$ cat config.mk
export PLATFORM = asap7
export DESIGN_NAME = instr_fetch_unit
export DESIGN_NICKNAME = d
export VERILOG_FILES = /design/src/rtl/cpu_pkg.sv /design/src/rtl/fetch_fifo.sv /design/src/rtl/instr_fetch_unit.sv
export SDC_FILE = /design/constraint.sdc
export NUM_CORES = 1
export LEC_CHECK = 0
export BUFFER_PORTS_ARGS = -buffer_cell BUFx2_ASAP7_75t_R
export CORE_AREA = 0.5 0.5 16.9 17.1
export CORNER = WC
export CTS_CLUSTER_DIAMETER = 20
export DETAILED_ROUTE_END_ITERATION = 10
export DIE_AREA = 0 0 17.4 17.6
export PLACE_DENSITY = 0.83
export SLEW_MARGIN = 20
export SYNTH_ARGS = -nofsm -noshare
export SYNTH_HDL_FRONTEND = slang
export SYNTH_SLANG_ARGS = --single-unit
$ cat constraint.sdc
# times in ps, capacitances in fF
create_clock -name clk -period 1585 [get_ports clk]
set_input_delay 475.5 -clock clk [delete_from_list [all_inputs] [get_ports clk]]
set_output_delay 475.5 -clock clk [all_outputs]
set_load 3 [all_outputs]
$ cat src/rtl/cpu_pkg.sv
// Shared CPU-wide constants and the fetch-stage state type.
package cpu_pkg;

    localparam int unsigned INSTR_W    = 32;
    localparam int unsigned OPCODE_MSB = 31;
    localparam int unsigned OPCODE_LSB = 26;
    localparam logic [INSTR_W-1:0] NOP_INSTR = 32'h0;

    typedef enum logic {
        FETCH = 1'b0,
        FLUSH = 1'b1
    } fetch_state_t;

endpackage

$ cat src/rtl/fetch_fifo.sv
// Prefetch buffer holding {pc, instr} pairs; clear overrides push and pop.
module fetch_fifo
    import cpu_pkg::*;
#(
    parameter int unsigned PC_W  = 32,
    parameter int unsigned DEPTH = 2
) (
    input  logic                     clk,
    input  logic                     rst_n,
    input  logic                     push,
    input  logic                     pop,
    input  logic                     clear,
    input  logic [PC_W-1:0]          push_pc,
    input  logic [INSTR_W-1:0]       push_instr,
    output logic [PC_W-1:0]          head_pc,
    output logic [INSTR_W-1:0]       head_instr,
    output logic [$clog2(DEPTH):0]   count,
    output logic                     full,
    output logic                     empty
);

    localparam int unsigned AW = $clog2(DEPTH);
    localparam logic [AW:0] FULL_CNT = (AW+1)'(DEPTH);

    logic [PC_W-1:0]    pc_mem    [DEPTH];
    logic [INSTR_W-1:0] instr_mem [DEPTH];
    logic [AW-1:0]      wr_ptr;
    logic [AW-1:0]      rd_ptr;
    logic               do_push;
    logic               do_pop;

    assign empty      = (count == '0);
    assign full       = (count == FULL_CNT);
    assign do_pop     = pop && !empty;
    // A full buffer still accepts a push when the head leaves in the same cycle.
    assign do_push    = push && (!full || do_pop);
    assign head_pc    = pc_mem[rd_ptr];
    assign head_instr = instr_mem[rd_ptr];

    always_ff @(posedge clk or negedge rst_n) begin
        if (!rst_n) begin
            wr_ptr <= '0;
            rd_ptr <= '0;
            count  <= '0;
            for (int unsigned i = 0; i < DEPTH; i++) begin
                pc_mem[i]    <= '0;
                instr_mem[i] <= NOP_INSTR;
            end
        end else if (clear) begin
            wr_ptr <= '0;
            rd_ptr <= '0;
            count  <= '0;
        end else begin
            if (do_push) begin
                pc_mem[wr_ptr]    <= push_pc;
                instr_mem[wr_ptr] <= push_instr;
                wr_ptr            <= wr_ptr + 1'b1;
            end
            if (do_pop) begin
                rd_ptr <= rd_ptr + 1'b1;
            end
            count <= count + (AW+1)'(do_push) - (AW+1)'(do_pop);
        end
    end

    no_overflow: assert property (@(posedge clk) disable iff (!rst_n)
        !(push && !clear && full && !pop));

endmodule

$ cat src/rtl/instr_fetch_unit.sv
// Fetch stage: owns the PC, issues credit-limited imem reads, buffers responses for decode.
module instr_fetch_unit
    import cpu_pkg::*;
#(
    parameter int unsigned     PC_W     = 32,
    parameter int unsigned     DEPTH    = 2,
    parameter logic [PC_W-1:0] RESET_PC = '0
) (
    input  logic               clk,
    input  logic               rst_n,
    output logic               imem_req_valid,
    input  logic               imem_req_ready,
    output logic [PC_W-1:0]    imem_req_addr,
    input  logic               imem_resp_valid,
    input  logic [INSTR_W-1:0] imem_resp_data,
    input  logic               redirect_valid,
    input  logic [PC_W-1:0]    redirect_target,
    output logic               instr_valid,
    input  logic               instr_ready,
    output logic [INSTR_W-1:0] instr_out,
    output logic [PC_W-1:0]    pc_out,
    output logic               flushing
);

    localparam int unsigned CW = $clog2(DEPTH) + 1;
    localparam logic [CW:0] CREDITS = (CW+1)'(DEPTH);

    fetch_state_t  state, state_nxt;
    logic [PC_W-1:0] fetch_pc;
    logic [PC_W-1:0] resp_pc;
    logic [CW-1:0]   outstanding;
    logic [CW-1:0]   drop_cnt, drop_nxt;
    logic [CW-1:0]   fifo_count;
    logic [CW:0]     credit_used;
    logic            fifo_full, fifo_empty;
    logic            req_fire, push, pop;

    assign credit_used = {1'b0, fifo_count} + {1'b0, outstanding};

    // Gated by rst_n so the request port is quiet while reset is held.
    assign imem_req_valid = rst_n && (state == FETCH) && !redirect_valid
                            && (credit_used < CREDITS);
    assign imem_req_addr  = fetch_pc;
    assign req_fire       = imem_req_valid && imem_req_ready;

    assign instr_valid = !fifo_empty;
    assign pop         = instr_valid && instr_ready;
    assign push        = imem_resp_valid && !redirect_valid && (drop_cnt == '0);
    assign flushing    = (state == FLUSH);

    // Redirect recomputes the stale count from scratch; the response in this cycle is already gone.
    always_comb begin
        state_nxt = state;
        drop_nxt  = drop_cnt;
        if (redirect_valid) begin
            drop_nxt = outstanding - CW'(imem_resp_valid);
        end else if (imem_resp_valid && (drop_cnt != '0)) begin
            drop_nxt = drop_cnt - 1'b1;
        end
        unique case (state)
            FETCH: if (redirect_valid && (drop_nxt != '0)) state_nxt = FLUSH;
            FLUSH: if (drop_nxt == '0) state_nxt = FETCH;
            default: state_nxt = FETCH;
        endcase
    end

    always_ff @(posedge clk or negedge rst_n) begin
        if (!rst_n) begin
            state       <= FETCH;
            drop_cnt    <= '0;
            outstanding <= '0;
            fetch_pc    <= RESET_PC;
            resp_pc     <= RESET_PC;
        end else begin
            state       <= state_nxt;
            drop_cnt    <= drop_nxt;
            outstanding <= outstanding + CW'(req_fire) - CW'(imem_resp_valid);
            if (redirect_valid) begin
                fetch_pc <= redirect_target;
                resp_pc  <= redirect_target;
            end else begin
                if (req_fire) fetch_pc <= fetch_pc + 1'b1;
                if (push)     resp_pc  <= resp_pc + 1'b1;
            end
        end
    end

    fetch_fifo #(
        .PC_W  (PC_W),
        .DEPTH (DEPTH)
    ) u_fifo (
        .clk        (clk),
        .rst_n      (rst_n),
        .push       (push),
        .pop        (pop),
        .clear      (redirect_valid),
        .push_pc    (resp_pc),
        .push_instr (imem_resp_data),
        .head_pc    (pc_out),
        .head_instr (instr_out),
        .count      (fifo_count),
        .full       (fifo_full),
        .empty      (fifo_empty)
    );

    no_spurious_resp: assert property (@(posedge clk) disable iff (!rst_n)
        imem_resp_valid |-> (outstanding != '0));

    credit_holds: assert property (@(posedge clk) disable iff (!rst_n)
        !(push && fifo_full && !pop));

endmodule

# After elaboration in Yosys (flattened, before gate mapping)
# Cells that the tools add are included.
dict set report word_totals {
  in_bits 70
  wordCells 82
  register_bits 201
}
dict set report classes {
  n_lt_le_gt_ge 4
  bitwise_logic 4
  muxes 24
  reduce_logical 26
  n_eq_ne 1
  n_addsub 11
}
# operator count
set ops {}
lappend ops {{two-way mux 32 bit} 11}
lappend ops {{bitwise mux 64 bit} 2}
lappend ops {{adder 32 x 1 -> 32 bit, second input constant} 2}
lappend ops {{demux 32 bit (select 1 bit)} 1}
lappend ops {{logical AND 1 bit} 12}
lappend ops {{nonzero test 2 bit} 6}
lappend ops {{zero test 2 bit} 3}
lappend ops {{two-way mux 1 bit} 6}
lappend ops {{two-way mux 2 bit} 3}
lappend ops {{subtractor 2 x 1 -> 2 bit} 3}
lappend ops {{adder 2 x 1 -> 2 bit} 2}
lappend ops {{greater-or-equal comparator 2 bit, second input constant} 2}
lappend ops {{inverter 1 -> 2 bit} 2}
lappend ops {{adder 2 x 2 -> 3 bit} 1}
lappend ops {{zero test 1 bit} 3}
lappend ops {{< comparator 3 x 2 -> 1 bit, second input constant} 1}
lappend ops {{adder 1 bit, second input constant} 2}
lappend ops {{equality test 2 bit, second input constant} 1}
lappend ops {{< comparator 2 x 1 -> 1 bit, second input constant} 1}
lappend ops {{inverter 1 bit} 2}
lappend ops {{one-hot mux 1 bit (2 select lines)} 1}
lappend ops {{AND reduction 2 bit} 1}
lappend ops {{subtractor 2 x 1 -> 2 bit, second input constant} 1}
lappend ops {{logical OR 1 bit} 1}

# Logic depth before layout (Yosys ltp)
dict set report depth {
  ltp_word 9
  mapped_depth 9
}

# By module
# A second synthesis with hierarchy kept.
dict set report hier_totals {
  cells_unflattened 1146
  hier_area_um2 166.956
}
# module area_each_um2 cells_per_inst n_inst
set by_module_without_submodules {}
lappend by_module_without_submodules {fetch_fifo 101.885 666 1}
lappend by_module_without_submodules {instr_fetch_unit 65.071 480 1}

# Worst setup path after synthesis
# Ideal clock, no wire load.
dict set report synth_path {
  path_kind {input -> output}
  startpoint {in redirect_valid}
  endpoint {out imem_req_valid}
  n_path_buf 0
  slack_ps 529.2
  arrival_ps 580.3
  stages 2
  cell_sequence {INVx1 > AND4x1}
}
dict set report synth_via {
  elab_chain_cells 3
}
# item line
set synth_rtl {}
lappend synth_rtl {{start: declaration} instr_fetch_unit.sv:16} ;# input logic redirect_valid,
lappend synth_rtl {{zero test 1 bit} instr_fetch_unit.sv:41} ;# assign imem_req_valid = rst_n && (state == FETCH) && !redirect_valid
lappend synth_rtl {{logical AND 1 bit} instr_fetch_unit.sv:41}
lappend synth_rtl {{logical AND 1 bit} instr_fetch_unit.sv:42} ;# && (credit_used < CREDITS);
lappend synth_rtl {{end: declaration} instr_fetch_unit.sv:11} ;# output logic imem_req_valid,
# No other way between the ends.

# Worst setup path in the final report
dict set report layout_path {
  startpoint {in rst_n}
  endpoint {out imem_req_valid}
}
dict set report layout_via {
  elab_chain_cells 3
}
# item line
set layout_rtl {}
lappend layout_rtl {{start: declaration} instr_fetch_unit.sv:10} ;# input logic rst_n,
lappend layout_rtl {{logical AND 1 bit (2 in series)} instr_fetch_unit.sv:41}
lappend layout_rtl {{logical AND 1 bit} instr_fetch_unit.sv:42}
# No other way between the ends.

==> reports/metrics.cfg <==
[run_status]
status=finished clean

[timing]
fin_crit_sh_pct=74.83
hold_viol=0
worstMarginPinSlew_ps=245.3
rsz0062_at_grt=false
fin_crit_ps=1186
maxSlewHeadroom_pct=23.33
tns_ps=0
skew_ps=10.36
timing.fmax_mhz=843.1
slew_viol_final=0
setup_ws_ps=399.0
setup_viol=0

[worst_setup_path]
crit_buf_inv=2
required_ps=1110
critPathMaxFanout=50
worst_path_largest_cell_delay_ps=62
r2r_slack_ps=961
critical_path.startpoint_type=input pin
cp_top_family=simple AND/OR/NAND/NOR gates
slowest_stage=AND3x1
cp.arrival_ps=711
crit_path_cell_trace=BUFx8, AND3x1, AND4x1, BUFx2
critPathCaptureType=output port
startpoint=rst_n
reg2reg_from=u_fifo.count[1]$_DFF_PN0_
crit_type=input pin to output port

[power]
vdd_drop_max_mv=2.094
power_mw=0.4928
p_per_area_mw_per_mm2=2624
p_leak_nw=1756

[floorplan]
die_w_um=17.40
io_pins=169
core_area_sq_um=268.6
die_height_um=17.60
row_count=61
start_util_pct=59.04
die_area_sq_um=306.2

[logic_synthesis]
synth_fa_ha_area_share_pct=0
synthCells=1105
ys_seq_area_share_pct=48.05
synth.area.top_cells=DFFASRHQNx1 48%, OA21x2 6.6%, AO21x1 6.6%
synth-xor-area-share_pct=2.124
synthFlopType=DFFASRHQNx1
synth-seq-cells=201
async_flop_share_pct=100.0
synth-simple-area-share_pct=21.69
syn_area_per_cell_sq_um=0.1435
yosysTopAreaCell=DFFASRHQNx1
synth_top_cells_by_count=201 x DFFASRHQNx1, 120 x AO21x1, 111 x NAND2x1
yosysMostFrequentCell=DFFASRHQNx1
synthesis.yosys.warnings=1
synth_comb_area_leader=simple AND/OR/NAND/NOR gates
netlist_area_sq_um=158.6
yosysTopAreaCellShare_pct=48.05
synth_cell_types=37
synth_compound_gate_area_share_pct=21.59

[cts]
tritoncts=built
clock_sinks=201
clkTransAtPathRegs_ps=22
cts_setup_buffers=0
root_buffer=BUFx4
ctsResizeCount=0
htreeDepth=1
cts.path.max_buffers=3
holdBufCountCts=0
cts_buffers=25
clock_latency_ps=139

[routing]
wl_per_cell_um=1.966
drt_wl_total_um=3120
vias_per_cell=7.189
postRouteAntennaNets=0
drc=0
dr.pass1.iters=4
drt_iter0_markers=278
vias=11410

[worst_hold_path]
hold_path_class=flop to flop
min-delay-start=u_fifo.pc_mem[32]$_DFFE_PN0P_

[placement]
dp_hpwl_um=2176
post-place-ws_ps=406.2
place_congestion=0.5690
dpl_cell_area_sq_um=178.9
portBuffers=168

[global_route]
overflow=0
grt_max_degree=97
grt_pass1_vias=10310
grt_pass1_wl_um=4983
grtUsageTotal_pct=12.19

[finish]
finish.instance_area_sq_um=187.8
nets=1517
diodes=0
drive_above_1_share_pct=33.04
area_growth_syn_to_layout_pct=18.45

[flow_run]
drv_cap=0

[layout by cell type, fill, tap and decap left out, types with 5 or more instances in the layout]
cell         instances
OR4x2                7
BUFx2              178
BUFx8               33
AO21x1             120
BUFx10               5
DFFASRHQNx1        201
AND2x2              83
NOR2x1              44
AOI211x1             5
AO32x1              16
OAI21x1             18
OR2x2               20
OR4x1               21
AO22x1              11
OA21x2             103
AO221x1              5
AND5x1               5
OA211x2              8
AND4x1               5
XNOR2x2             10
INVx1              108
AND3x1              12
AOI21x1             36
OR3x1               38
OR5x1               16
XOR2x2              11
TIEHIx1            201
NAND2x1            111
[metrics by stage]
stage	instances	util, %	hold slack [ps]
after floorplan	1305	-	81.79
after global placement	1536	66.62	84.71
after detailed placement	1536	66.62	85.64
after CTS	1581	69.28	85.58
after global routing	1587	69.93	86.85
final	1587	69.93	84.52
[final timing paths]
check	depth (start not counted)	end
worst min-delay path	1	u_fifo.pc_mem[32]$_DFFE_PN0P_
worst max-delay path	4	imem_req_valid
worst min register to register	1	u_fifo.pc_mem[32]$_DFFE_PN0P_
worst max register to register	6	imem_req_addr[4]$_DFFE_PN0P_
max in group asynchronous	4	u_fifo.instr_mem[30]$_DFFE_PN0P_
min in group asynchronous	1	imem_req_addr[1]$_DFFE_PN0P_
[report_power, final]
group | switching [mW] | total, mW | internal, mW | leakage (nW)
clock network | 0.0409 | 0.107 | 0.0665 | 133
logic | 0.0906 | 0.186 | 0.0945 | 1150
registers | 0.0300 | 0.199 | 0.169 | 473
total | 0.162 | 0.493 | 0.330 | 1760
[logic make-up after synthesis]
logic type / count (synthesis)
other cells: 1
xor+xnor: 21
compound gates: 328
simple gates: 372
buf+inv: 182
flops: 201
[per-layer routing]
| layer | part of all wire, % | wire length (um) | GRT usage, % |
|---|---|---|---|
| M7 | 0 | 0 | 0 |
| M6 | 0 | 0 | 0 |
| M5 | 3.0 | 95 | 2.485 |
| M4 | 14 | 432 | 2.367 |
| M3 | 49 | 1534 | 24.55 |
| M2 | 34 | 1058 | 30.81 |
[state kept, by name, summed over array words and instances (netlist names)]
register / cells
u_fifo.count: 2
u_fifo.instr_mem: 64
flushing: 1
drop_cnt: 2
resp_pc: 32
u_fifo.pc_mem: 64
u_fifo.wr_ptr: 1
u_fifo.rd_ptr: 1
imem_req_addr: 32
outstanding: 2
[area by class of cell]
| class | instances | area [sq um] |
|---|---|---|
| Timing Repair Buffer | 188 | 15.35 |
| Sequential cell | 201 | 76.20 |
| Multi-Input combinational cell | 721 | 72.00 |
| Clock inverter | 1 | 0.07290 |
| Clock buffer | 44 | 7.086 |
| Fill cell | 1429 | 80.76 |
| Tap cell | 122 | 3.558 |
| Tie cell | 201 | 8.792 |
| Inverter | 109 | 4.782 |
(Power assumes the default switching activity.)
